===== src/rtl/uart_rx.sv =====
// uart_rx - 8N1 serial receiver with valid/ready byte handoff and sticky framing/overrun flags.
module uart_rx #(
  parameter int CLKS_PER_BIT = 434,
  parameter int CNT_W        = 16
) (
  input  logic       clk,
  input  logic       rst,
  input  logic       rx,
  input  logic       rx_ready,
  input  logic       err_clr,
  output logic [7:0] rx_data,
  output logic       rx_valid,
  output logic       frame_err,
  output logic       overrun,
  output logic       busy
);

  localparam logic [CNT_W-1:0] BIT_LAST  = CNT_W'(CLKS_PER_BIT - 1);
  localparam logic [CNT_W-1:0] HALF_LAST = CNT_W'(CLKS_PER_BIT / 2 - 1);

  typedef enum logic [2:0] {
    IDLE,
    START,
    DATA,
    STOP,
    WAIT_HIGH
  } state_t;

  state_t           state_q, state_d;
  logic [1:0]       sync_q, sync_d;
  logic [CNT_W-1:0] cnt_q, cnt_d;
  logic [2:0]       idx_q, idx_d;
  logic [7:0]       shift_q, shift_d;
  logic [7:0]       data_q, data_d;
  logic             valid_q, valid_d;
  logic             ferr_q, ferr_d;
  logic             ovr_q, ovr_d;
  logic             rx_s;
  logic             deliver;

  assign rx_s   = sync_q[1];
  assign sync_d = {sync_q[0], rx};

  always_comb begin
    state_d = state_q;
    cnt_d   = cnt_q;
    idx_d   = idx_q;
    shift_d = shift_q;
    data_d  = data_q;
    valid_d = valid_q;
    ferr_d  = ferr_q;
    ovr_d   = ovr_q;
    deliver = 1'b0;

    // Clear first so a same-cycle set below takes priority.
    if (err_clr) begin
      ferr_d = 1'b0;
      ovr_d  = 1'b0;
    end

    case (state_q)
      IDLE: begin
        cnt_d = '0;
        if (!rx_s) state_d = START;
      end
      START: begin
        if (cnt_q == HALF_LAST) begin
          cnt_d   = '0;
          idx_d   = 3'd0;
          state_d = rx_s ? IDLE : DATA;
        end else begin
          cnt_d = cnt_q + 1'b1;
        end
      end
      DATA: begin
        if (cnt_q == BIT_LAST) begin
          cnt_d   = '0;
          shift_d = {rx_s, shift_q[7:1]};
          idx_d   = idx_q + 3'd1;
          if (idx_q == 3'd7) state_d = STOP;
        end else begin
          cnt_d = cnt_q + 1'b1;
        end
      end
      STOP: begin
        if (cnt_q == BIT_LAST) begin
          cnt_d = '0;
          if (rx_s) begin
            deliver = 1'b1;
            state_d = IDLE;
          end else begin
            ferr_d  = 1'b1;
            state_d = WAIT_HIGH;
          end
        end else begin
          cnt_d = cnt_q + 1'b1;
        end
      end
      WAIT_HIGH: begin
        if (rx_s) state_d = IDLE;
      end
      default: state_d = IDLE;
    endcase

    // A consumer accept on the delivery edge frees the slot for the new byte.
    if (deliver) begin
      if (!valid_q || rx_ready) begin
        data_d  = shift_q;
        valid_d = 1'b1;
      end else begin
        ovr_d = 1'b1;
      end
    end else if (valid_q && rx_ready) begin
      valid_d = 1'b0;
    end
  end

  always_ff @(posedge clk or negedge rst) begin
    if (!rst) begin
      state_q <= IDLE;
      sync_q  <= 2'b11;
      cnt_q   <= '0;
      idx_q   <= 3'd0;
      shift_q <= 8'd0;
      data_q  <= 8'd0;
      valid_q <= 1'b0;
      ferr_q  <= 1'b0;
      ovr_q   <= 1'b0;
    end else begin
      state_q <= state_d;
      sync_q  <= sync_d;
      cnt_q   <= cnt_d;
      idx_q   <= idx_d;
      shift_q <= shift_d;
      data_q  <= data_d;
      valid_q <= valid_d;
      ferr_q  <= ferr_d;
      ovr_q   <= ovr_d;
    end
  end

  assign rx_data   = data_q;
  assign rx_valid  = valid_q;
  assign frame_err = ferr_q;
  assign overrun   = ovr_q;
  assign busy      = (state_q != IDLE);

endmodule


===== config.mk =====
export PLATFORM = ihp-sg13g2
export DESIGN_NAME = uart_rx
export DESIGN_NICKNAME = d
export VERILOG_FILES = /design/src/rtl/uart_rx.sv
export SDC_FILE = /design/constraint.sdc
export NUM_CORES = 1
export LEC_CHECK = 0
export BUFFER_PORTS_ARGS = -buffer_cell sg13g2_buf_2
export CAP_MARGIN = 0
export CORE_MARGIN = 24
export CORE_UTILIZATION = 50
export DETAILED_ROUTE_END_ITERATION = 12
export PLACE_DENSITY = 0.71
export SLEW_MARGIN = 20
export SYNTH_ARGS = -nofsm -noshare
export SYNTH_HDL_FRONTEND = slang
export SYNTH_SLANG_ARGS = --single-unit

===== constraint.sdc =====
create_clock -name clk -period 1.73 [get_ports clk]
set_input_delay 0 -clock clk [delete_from_list [all_inputs] [get_ports clk]]
set_output_delay 0 -clock clk [all_outputs]
set_load 0.005 [all_outputs]

Word-level counts from Yosys, hierarchy flattened
Cells that the tools add are included.
{ "totals": {"regBits": 43, "inputBits": 5, "out_inout_bits": 12, "word_cells": 67} }
{ "classes": {"add_sub_neg": 2, "n_eq_ne": 14, "mux": 28, "n_reduce_logical": 14} }
{ "op_table": {"columns": ["operator", "n"], "rows": [
  ["16-bit case mux with 3 select lines", 1],
  ["16-bit 2-to-1 mux", 2],
  ["3-bit 2-to-1 mux", 9],
  ["16-bit by 1-bit adder with 16-bit output (second input constant)", 1],
  ["16-bit by 8-bit equality test with 1-bit output (second input constant)", 1],
  ["16-bit by 9-bit equality test with 1-bit output (second input constant)", 1],
  ["3-bit case mux with 5 select lines", 1],
  ["1-bit 2-to-1 mux", 13],
  ["2-bit inequality test (second input constant)", 6],
  ["3-bit by 2-bit equality test with 1-bit output (second input constant)", 2],
  ["3-bit equality test (second input constant)", 2],
  ["3-bit case mux with 2 select lines", 1],
  ["2-bit AND reduction", 3],
  ["6-bit AND reduction", 1],
  ["3-bit nonzero test", 2],
  ["2-bit nonzero test", 2],
  ["3-bit by 1-bit adder with 3-bit output (second input constant)", 1],
  ["3-bit by 1-bit equality test with 1-bit output (second input constant)", 1],
  ["3-bit zero test", 1],
  ["3-bit AND reduction", 1],
  ["2-bit 2-to-1 mux", 1],
  ["2-bit by 1-bit inequality test with 1-bit output (second input constant)", 1],
  ["2-bit OR reduction", 1],
  ["1-bit logical AND", 1],
  ["other kinds (2)", 2]
]} }

Depth between registers and ports, before layout
Gate-level depths: netlist (run 1).
{ "logic_depth": {"word_depth": 5, "ltp_mapped": 7, "mapped_depth_nobuf": 5} }

Worst setup path after synthesis (run 1)
No wires, ideal clock.
{ "synth_timing": {"path_type": "reg-to-reg", "startpoint": "reg cnt_q[12]", "endpoint": "reg data_q[0] (netlist: rx_data[0])", "setup_time_ns": 0.122, "t_arrival_ns": 1.304, "required_time_ns": 1.608, "setup_slack_ns": 0.304, "path_stages_with_launch": 6, "n_path_buf": 0, "period_less_slack_ns": 1.426, "path_cell_list": "dfrbpq_1 or3_1 nor4_2 nand3_1 nor4_2 mux2_1"} }
{ "synth_between": {"elab_chain_len": 4} }
{ "synth_rtl": {"columns": ["item", "line", "source"], "rows": [
  ["from (decl)", "31", "logic [CNT_W-1:0] cnt_q, cnt_d;"],
  ["from (signal assigned)", "132", "cnt_q <= cnt_d;"],
  ["16-bit by 9-bit equality test with 1-bit output", "86", "if (cnt_q == BIT_LAST) begin"],
  ["1-bit 2-to-1 mux", "86", null],
  ["1-bit 2-to-1 mux", "61", "case (state_q)"],
  ["2-bit AND reduction (no line)", null, null],
  ["to (signal assigned)", "135", "data_q <= data_d;"],
  ["to (decl)", "34", "logic [7:0] data_q, data_d;"]
]} }
No other way between the ends.
A chain may end at the register's enable or synchronous reset.

Worst setup path after layout (run 1)
{ "layout_timing": {"startpoint": "reg cnt_q[12]", "endpoint": "reg shift_q[2]"} }
{ "layout_between": {"elab_chain_len": 2} }
{ "layout_rtl": {"columns": ["item", "line", "source"], "rows": [
  ["16-bit by 9-bit equality test with 1-bit output", "76", "if (cnt_q == BIT_LAST) begin"],
  ["2-bit AND reduction (no line)", null, null],
  ["to (signal assigned)", "134", "shift_q <= shift_d;"],
  ["to (decl)", "33", "logic [7:0] shift_q, shift_d;"]
]} }
No other way between the ends.

==> metrics.yaml, run 1 <==
fin_area_um2: 4120
holdPathEnd: "overrun"
synth_common_cells: "dfrbpq_1 (43), mux2_1 (17), nor2_1 (17)"
post-cts-setup-buffers: 0
status: "completed"
ys_seq_area_frac: 0.571
instances_no_fill: 231
synth_flop_cell: "dfrbpq_1"
r2r_setup_slack_ns: 0.28
drv_fanout: 0
yosysMostFrequentCell: "dfrbpq_1"
clock_sinks: 43
synth-seq-cells: 43
cts_root_buf: "buf_4"
worstHoldStart: "rx_ready"
cp_data_arrival_time_ns: 1.56
ir_worst_vdd_mv: 5.07
yosysUniqueCellTypes: 25
clk_pin_slew_worst_paths_ns: 0.04
path_class: "flop to flop"
drtIter0Drc: 98
taps: 0
io_buffers: 16
crit_fanout: 8
num_vias: 1508
fmax_mhz: 688
synth_largest_area_cell: "dfrbpq_1"
grt_pass1_wl_um: 9360
layout_min_cycle_time_ns: 1.45
hold_class: "input pin to flop"
crit_path_end_kind: "flop"
die_h_um: 134
layout-drive-gt1-share: 0.126
avgSynthCellArea_um2: 19.7
clock_path_buffers: 2
fin_crit_sh: 0.840
rsz0062_at_grt: "no"
startpoint_type: "flop"
htreeDepth: 3
initial_core_util: 0.519
dpl_worst_slack_ns: 0.277
placed_area_um2: 3910
floorplan.die.width_um: 134
nNetsFinal: 233
grt_max_degree: 9
slew_headroom: 0.903
antenna_found_initial: 0
syn_nets: 192
drcViolationCount: 0
synth_top_area_share: 0.571
clk_latency_ns: 0.22
overflow: 0
antenna_left: 0
yosys_warnings: 1
netlist_instances: 187
dp_hpwl_um: 4320
drt-total-wl_um: 5710
avgViaCountPerCell: 6.53
tightest_slew_ns: 0.244
hold_depth: 3
core_um2: 7110
finalWorstSetupSlack_ns: 0.276
die_area_um2: 17900
power_density_nw_per_um2: 497
grt_pass1_vias: 1531
place.gp.congestion: 0.481
worstPathRequired_ns: 1.84
netlist_area_um2: 3690
r2r_start: "cnt_q[12]"
finalSetupViolCount: 0
finClkSkew_ns: 0.00158
drv_cap: 0
synth_area_leaders: "dfrbpq_1 (57%), mux2_1 (8.4%), nor2_1 (3.3%)"
avgRoutedWirePerCell_um: 24.7
ff2ff_path_depth: 6
hold_violations: 0
cts_tree: "built"
area_delta_synth_final_pct: 11.7
r2r_end: "shift_q[2]"
drv_slew: 0
rows: 22
dr.pass1.iters: 5
leakage_nw: 205
diodes: 0
setup_tns_ns: 0
io_pins: 17
numCtsBuffers: 9
grt_use_total: 0.0468
place_inst: 214
layout by cell type (no fill, tap or decap):
master         Yosys  routed
or3_1              1       1
dlygate4sd3_1      0       3
nand3_1            9       9
nand4_1           10      10
nor2_1            17      17
nand3b_1           2       2
xnor2_1            7       7
a21o_1             4       4
nor2b_1            7       7
buf_2              0      16
buf_1              5      16
dfrbpq_1          43      43
buf_4              0       9
a21oi_1           12      12
xor2_1             7       7
nor4_1             2       2
inv_1              8      13
nand2b_1           4       4
and4_1             5       5
nor3_2             1       1
nand2_1           12      12
o21ai_1            3       3
and3_1             1       1
or2_1              2       2
a221oi_1           2       2
mux2_1            17      17
nor3_1             3       3
nor4_2             3       3
area by class of cell:
cell class                 instances  area, um2
fill                             373       2990
clock inverter                     5       27.2
clock buffer                       9        131
sequential                        43       2110
timing repair buffer              35        310
inverter                           8       43.5
multi-input combinational        131       1500
cell families (layout without fill, tap and decap cells):
| logic type | count (synthesis) | count (layout) | synth area share |
|---|---|---|---|
| compound gates | 21 | 21 | 0.0586 |
| mux | 17 | 17 | 0.0837 |
| xor+xnor | 14 | 14 | 0.0551 |
| flops | 43 | 43 | 0.571 |
| simple gates | 79 | 79 | 0.210 |
| buf+inv | 13 | 57 | 0.0217 |
report_power, final:
group	internal, W	switching [W]
clock	0.000200	0.000219
combinational	0.0000707	0.0000916
sequential	0.00142	0.0000463
sequential cells by signal, indices dropped and copies added (netlist names):
register / cells
cnt_q: 16
rx_data: 8
shift_q: 8
idx_q: 3
state_q: 3
sync_q: 2
frame_err: 1
overrun: 1
rx_valid: 1
worst max-delay path by stage:
| stage | start | slack, ns | cells past startpoint | end |
|---|---|---|---|---|
| detailed placement | cnt_q[12] | 0.28 | 6 | shift_q[2] |
| finish | cnt_q[12] | 0.28 | 6 | shift_q[2] |
| CTS | cnt_q[12] | 0.26 | 6 | shift_q[2] |
| floorplan | cnt_q[12] | 0.30 | 5 | rx_data[0] |
| global route | cnt_q[10] | 0.18 | 6 | shift_q[4] |
| global placement | cnt_q[12] | 0.30 | 6 | shift_q[1] |
metrics by stage:
step / hold WS [ns] / power, W / util
6_report: 0.0228 / 0.00205 / 0.580
5_1_grt: 0.0143 / 0.00212 / 0.580
4_1_cts: 0.0175 / 0.00206 / 0.580
3_5_place_dp: 0.116 / 0.00164 / 0.551
3_3_place_gp: 0.112 / 0.00163 / 0.551
2_1_floorplan: 0.0508 / 0.00158 / -
repair_timing:
action,in CTS,in global routing
endpoints found under the hold margin,6,0
gates resized for setup,0,0
hold buffers,3,0
per-layer routing:
layer	track usage	wire, um
Metal4	0	129
Metal2	0.129	3280
Metal5	0	0
Metal3	0.0660	2300
worst max-delay path, cell delays in order (launching register included):
cell and delay, ns:
dfrbpq_1 0.21, or3_1 0.17, nor4_2 0.14, buf_1 0.18, and4_1 0.21, buf_1 0.22, mux2_1 0.21
No activity file was read; power rests on OpenSTA's default activity.
==> inputs of run 2 (changes only) <==
--- a/config.mk
+++ b/config.mk
@@ -5,6 +5,7 @@
 export SDC_FILE = /design/constraint.sdc
 export NUM_CORES = 1
 export LEC_CHECK = 0
+export ABC_AREA = 1
 export BUFFER_PORTS_ARGS = -buffer_cell sg13g2_buf_2
 export CAP_MARGIN = 0
 export CORE_MARGIN = 24
==> constraint.sdc (replaced) <==
create_clock -name clk -period 1.45 [get_ports clk]
set_input_delay 0 -clock clk [delete_from_list [all_inputs] [get_ports clk]]
set_output_delay 0 -clock clk [all_outputs]
set_load 0.005 [all_outputs]
==> metrics.yaml, run 2 <==
status: "completed"
drv_cap: 0
netlist_instances: 243
yosysMostFrequentCell: "nand2_1"
grt_max_degree: 9
dr.pass1.iters: 4
place_inst: 267
synth_area_leaders: "dfrbpq_1 (56%), nand2_1 (11%), o21ai_1 (5.3%)"
synth_common_cells: "nand2_1 (55), dfrbpq_1 (43), inv_1 (29)"
synth_flop_cell: "dfrbpq_1"
largest_reg_flops: 16
io_pins: 17
p_clk_frac: 0.184
startpoint_type: "flop"
synth_largest_area_cell: "dfrbpq_1"
cp_cell_sequence: "nor2_2 -> nand3_1 -> nor4_2 -> nand2_2 -> nor3_2 -> nand2_2 -> buf_1 -> o21ai_1"
clk_pin_slew_worst_paths_ns: 0.05
p_int_w: 0.00210
setup_tns_ns: 0
path_class: "flop to flop"
nNetsFinal: 286
timing.critical_path.slowest_stage_cell: "dfrbpq_1"
core_um2: 7220
p_sw_w: 0.000632
layout_min_cycle_time_ns: 1.27
fmax_mhz: 788
dpl_worst_slack_ns: 0.203
power_frac_comb: 0.170
layout-drive-gt1-share: 0.137
cp_data_arrival_time_ns: 1.36
cp_slowest_stage_delay_ns: 0.23
synth_top_area_share: 0.558
grt_pass1_wl_um: 9640
yosysUniqueCellTypes: 25
num_vias: 1595
netlist_area_um2: 3780
yosys_warnings: 1
finClkSkew_ns: 0.00448
rsz0062_at_grt: "no"
ir_worst_vdd_mv: 5.10
io_buffers: 16
tightest_slew_ns: 0.222
floorplan.die.width_um: 135
grt_use_total: 0.0469
drv_fanout: 0
clk_latency_ns: 0.23
drtIter0Drc: 116
drcViolationCount: 0
instances_no_fill: 284
rows: 22
worstPathRequired_ns: 1.54
grt_pass1_vias: 1713
antenna_found_initial: 0
avgSynthCellArea_um2: 15.5
antenna_left: 0
taps: 0
drv_slew: 0
swShare: 0.231
power_w: 0.00273
synth-seq-cells: 43
seq_power_share: 0.646
diodes: 0
place.gp.congestion: 0.463
avgRoutedWirePerCell_um: 20.0
cts_tree: "built"
crit_path_end_kind: "flop"
slew_headroom: 0.912
crit_fanout: 8
fin_crit_sh: 0.875
numCtsBuffers: 9
final_common_cell: "nand2_1"
area_delta_synth_final_pct: 10.3
crit_top_cell: "nand2_2"
cts_root_buf: "buf_4"
r2r_setup_slack_ns: 0.18
dp_hpwl_um: 4430
initial_core_util: 0.523
finalWorstSetupSlack_ns: 0.181
finalSetupViolCount: 0
syn_nets: 248
layout_common_cells: "nand2_1 (55), dfrbpq_1 (43), inv_1 (34), nor2_1 (24), o21ai_1 (22)"
ys_seq_area_frac: 0.558
n_fill_cell: 396
die_h_um: 135
hold_class: "input pin to flop"
avgViaCountPerCell: 5.62
drt-total-wl_um: 5670
clock_path_buffers: 2
clock_sinks: 43
overflow: 0
hold_violations: 0
htreeDepth: 3
leakage_nw: 208
power_density_nw_per_um2: 655
die_area_um2: 18200
post-cts-setup-buffers: 0
top_register: "cnt_q"
## run 2: changes by cell type after synthesis, sizes merged, moves of 11 or more
cell	change
nand2	+48
nor3	+11
o21ai	+19
mux2	-17
inv	+23
## run 2: worst max-delay path: cells and delay by family (launching register included)
| family | cells | cell delay [ns] |
|---|---|---|
| and+or+nand+nor | 6 | 0.62 |
| DFF | 1 | 0.23 |
| buffers and inverters | 1 | 0.16 |
| AOI/OAI and AO/OA | 1 | 0.12 |
## run 2: worst paths after layout
path                              endpoint  cells after the start      start
worst max-delay path            rx_data[5]                      8   cnt_q[6]
worst min-delay path              rx_valid                      3   rx_ready
worst max register to register  rx_data[5]                      8   cnt_q[6]
worst min register to register   sync_q[1]                      0  sync_q[0]
max in group asynchronous         idx_q[0]                      4        rst
min in group asynchronous       shift_q[5]                      2        rst
## run 2: stage by stage
stage	hold WS [ns]	utilization	area, um2
CTS	0.00272	0.577	4170
global placement	0.108	0.548	3960
detailed placement	0.115	0.548	3960
floorplan	0.0508	-	3780
finish	0.0128	0.577	4170
global route	0.00378	0.577	4170
## run 2: cells by family after synthesis
kind of cell / synth area share
flip-flops: 0.558
AO/OA/AOI/OAI: 0.0778
XOR/XNOR: 0.0154
buffers and inverters: 0.0591
AND/OR/NAND/NOR: 0.290
## run 2: metal layers
metal	global-route usage	up-vias	routed length (um)
Metal1	-	895	-
Metal2	0.113	693	2930
Metal3	0.0782	7	2690
Metal4	0	0	48
Metal5	0	-	0
## run 2: cell type report
type                       count  area (um2)  share of cell area
multi-input combinational    165        1450               0.347
timing repair buffer          31         283              0.0679
inverter                      31         172              0.0414
clock buffer                   9         131              0.0313
sequential                    43        2110               0.505
clock inverter                 5        27.2             0.00653
## run 2: what timing repair did
item / 4_1_cts / 5_1_grt
hold buffers: 3 / 0
resized for setup: 0 / 0
endpoints found under the hold margin: 8 / 0
## run 2: power groups by stage
stage | combinational, W | sequential (W) | clock [W]
after CTS | 0.000468 | 0.00176 | 0.000523
after detailed placement | 0.000460 | 0.00179 | 0
after global routing | 0.000530 | 0.00177 | 0.000563
final | 0.000465 | 0.00177 | 0.000502
after floorplan | 0.000335 | 0.00177 | 0
after global placement | 0.000460 | 0.00178 | 0
==> inputs of run 3 (changes only) <==
--- a/config.mk
+++ b/config.mk
@@ -8,7 +8,7 @@
 export ABC_AREA = 1
 export BUFFER_PORTS_ARGS = -buffer_cell sg13g2_buf_2
 export CAP_MARGIN = 0
-export CORE_MARGIN = 24
+export CORE_MARGIN = 30
 export CORE_UTILIZATION = 50
 export DETAILED_ROUTE_END_ITERATION = 12
 export PLACE_DENSITY = 0.71
==> metrics.yaml, run 3 (same netlist as run 2, synthesis figures left out) <==
area_delta_synth_final_pct: 10.9
avgViaCountPerCell: 5.63
htreeDepth: 3
crit_fanout: 8
wl_metal2_um: 3040
power_density_nw_per_um2: 655
worstPathRequired_ns: 1.54
fin_crit_sh: 0.863
hold_violations: 0
register_area_um2: 2110
grt_use_total: 0.0388
taps: 0
io_buffers: 16
overflow: 0
drt-total-wl_um: 5790
layout-drive-gt1-share: 0.136
cp_data_arrival_time_ns: 1.35
drtIter0Drc: 68
slew_headroom: 0.905
finalSetupViolCount: 0
antenna_left: 0
io_pins: 17
leakage_nw: 202
rows: 22
ir_worst_vdd_mv: 6.42
layout_min_cycle_time_ns: 1.25
dr.pass1.iters: 4
fmax_mhz: 799
avgRoutedWirePerCell_um: 20.2
crit_path_end_kind: "flop"
cts_tree: "built"
nNetsFinal: 289
path_class: "flop to flop"
cts_root_buf: "buf_4"
final_common_cell: "nand2_1"
grt_pass1_wl_um: 9530
holdWs_ns: 0.0142
drv_slew: 0
top_register: "cnt_q"
largest_reg_flops: 16
antenna_found_initial: 0
r2r_setup_slack_ns: 0.20
setup_tns_ns: 0
grt_max_degree: 9
tightest_slew_ns: 0.238
startpoint_type: "flop"
dp_hpwl_um: 4490
floorplan.die.width_um: 147
initial_core_util: 0.526
rsz0062_at_grt: "no"
diodes: 0
multi_input_area_um2: 1450
layout_common_cells: "nand2_1 (55), dfrbpq_1 (43), inv_1 (34), nor2_1 (24), o21ai_1 (22)"
place.gp.congestion: 0.498
clk_pin_slew_worst_paths_ns: 0.05
clock_path_buffers: 2
n_fill_cell: 404
drv_cap: 0
status: "completed"
die_area_um2: 21600
drcViolationCount: 0
clk_latency_ns: 0.23
numCtsBuffers: 9
finClkSkew_ns: 0.00661
die_h_um: 147
core_um2: 7190
grt_pass1_vias: 1680
num_vias: 1617
routed-wl-metal3_um: 2680
drv_fanout: 0
clock_sinks: 43
wl_metal4_um: 79
hold_class: "input pin to flop"
run 3: final timing paths:
kind	depth (start not counted)	from	to
setup / recovery	8	cnt_q[6]	rx_data[6]
max in group asynchronous	4	rst	rx_valid
setup reg to reg	8	cnt_q[6]	rx_data[6]
min in group asynchronous	2	rst	cnt_q[11]
hold / removal	3	rx_ready	rx_valid
hold reg to reg	0	sync_q[0]	sync_q[1]
run 3: power breakdown:
| group | internal, W | switching [W] | total [W] |
|---|---|---|---|
| logic | 0.000151 | 0.000320 | 0.000471 |
| registers | 0.00171 | 0.0000570 | 0.00177 |
| clock network | 0.000238 | 0.000270 | 0.000508 |
run 3: layer usage:
layer,track usage,vias up,part of all wire
Metal5,0,-,0
Metal3,0.0646,10,0.46
Metal4,0,0,0.014
Metal1,-,899,-
Metal2,0.0936,708,0.52
run 3: timing repair:
| item | in CTS | in global routing |
|---|---|---|
| gates resized for setup | 0 | 0 |
| hold buffers | 3 | 0 |
| endpoints found under the hold margin | 4 | 0 |
| endpoints found under the setup margin | 0 | 1 |
| setup buffers | 0 | 2 |
run 3: area by class of cell:
type | instances | area share
Clock buffer | 9 | 0.0312
Inverter | 31 | 0.0411
Clock inverter | 5 | 0.00650
Multi-Input combinational cell | 165 | 0.346
Timing Repair Buffer | 34 | 0.0728
Sequential cell | 43 | 0.503
run 3: worst max-delay path: stages, from the launching register on:
cell      delay, ns
dfrbpq_1       0.23
nor2_2         0.07
nand3_1        0.11
nor4_2         0.12
nand2_2        0.10
nor3_2         0.12
nand2_2        0.10
buf_1          0.16
o21ai_1        0.10
run 3: stage by stage:
stage,cells,area [um2],total power (W),worst slack (ns),utilization
final,287,4190,0.00275,0.198,0.583
after floorplan,243,3780,0.00210,0.390,-
after global routing,287,4190,0.00288,0.0668,0.583
after global placement,268,3970,0.00224,0.186,0.552
after detailed placement,268,3970,0.00225,0.192,0.552
after CTS,285,4170,0.00276,0.175,0.581
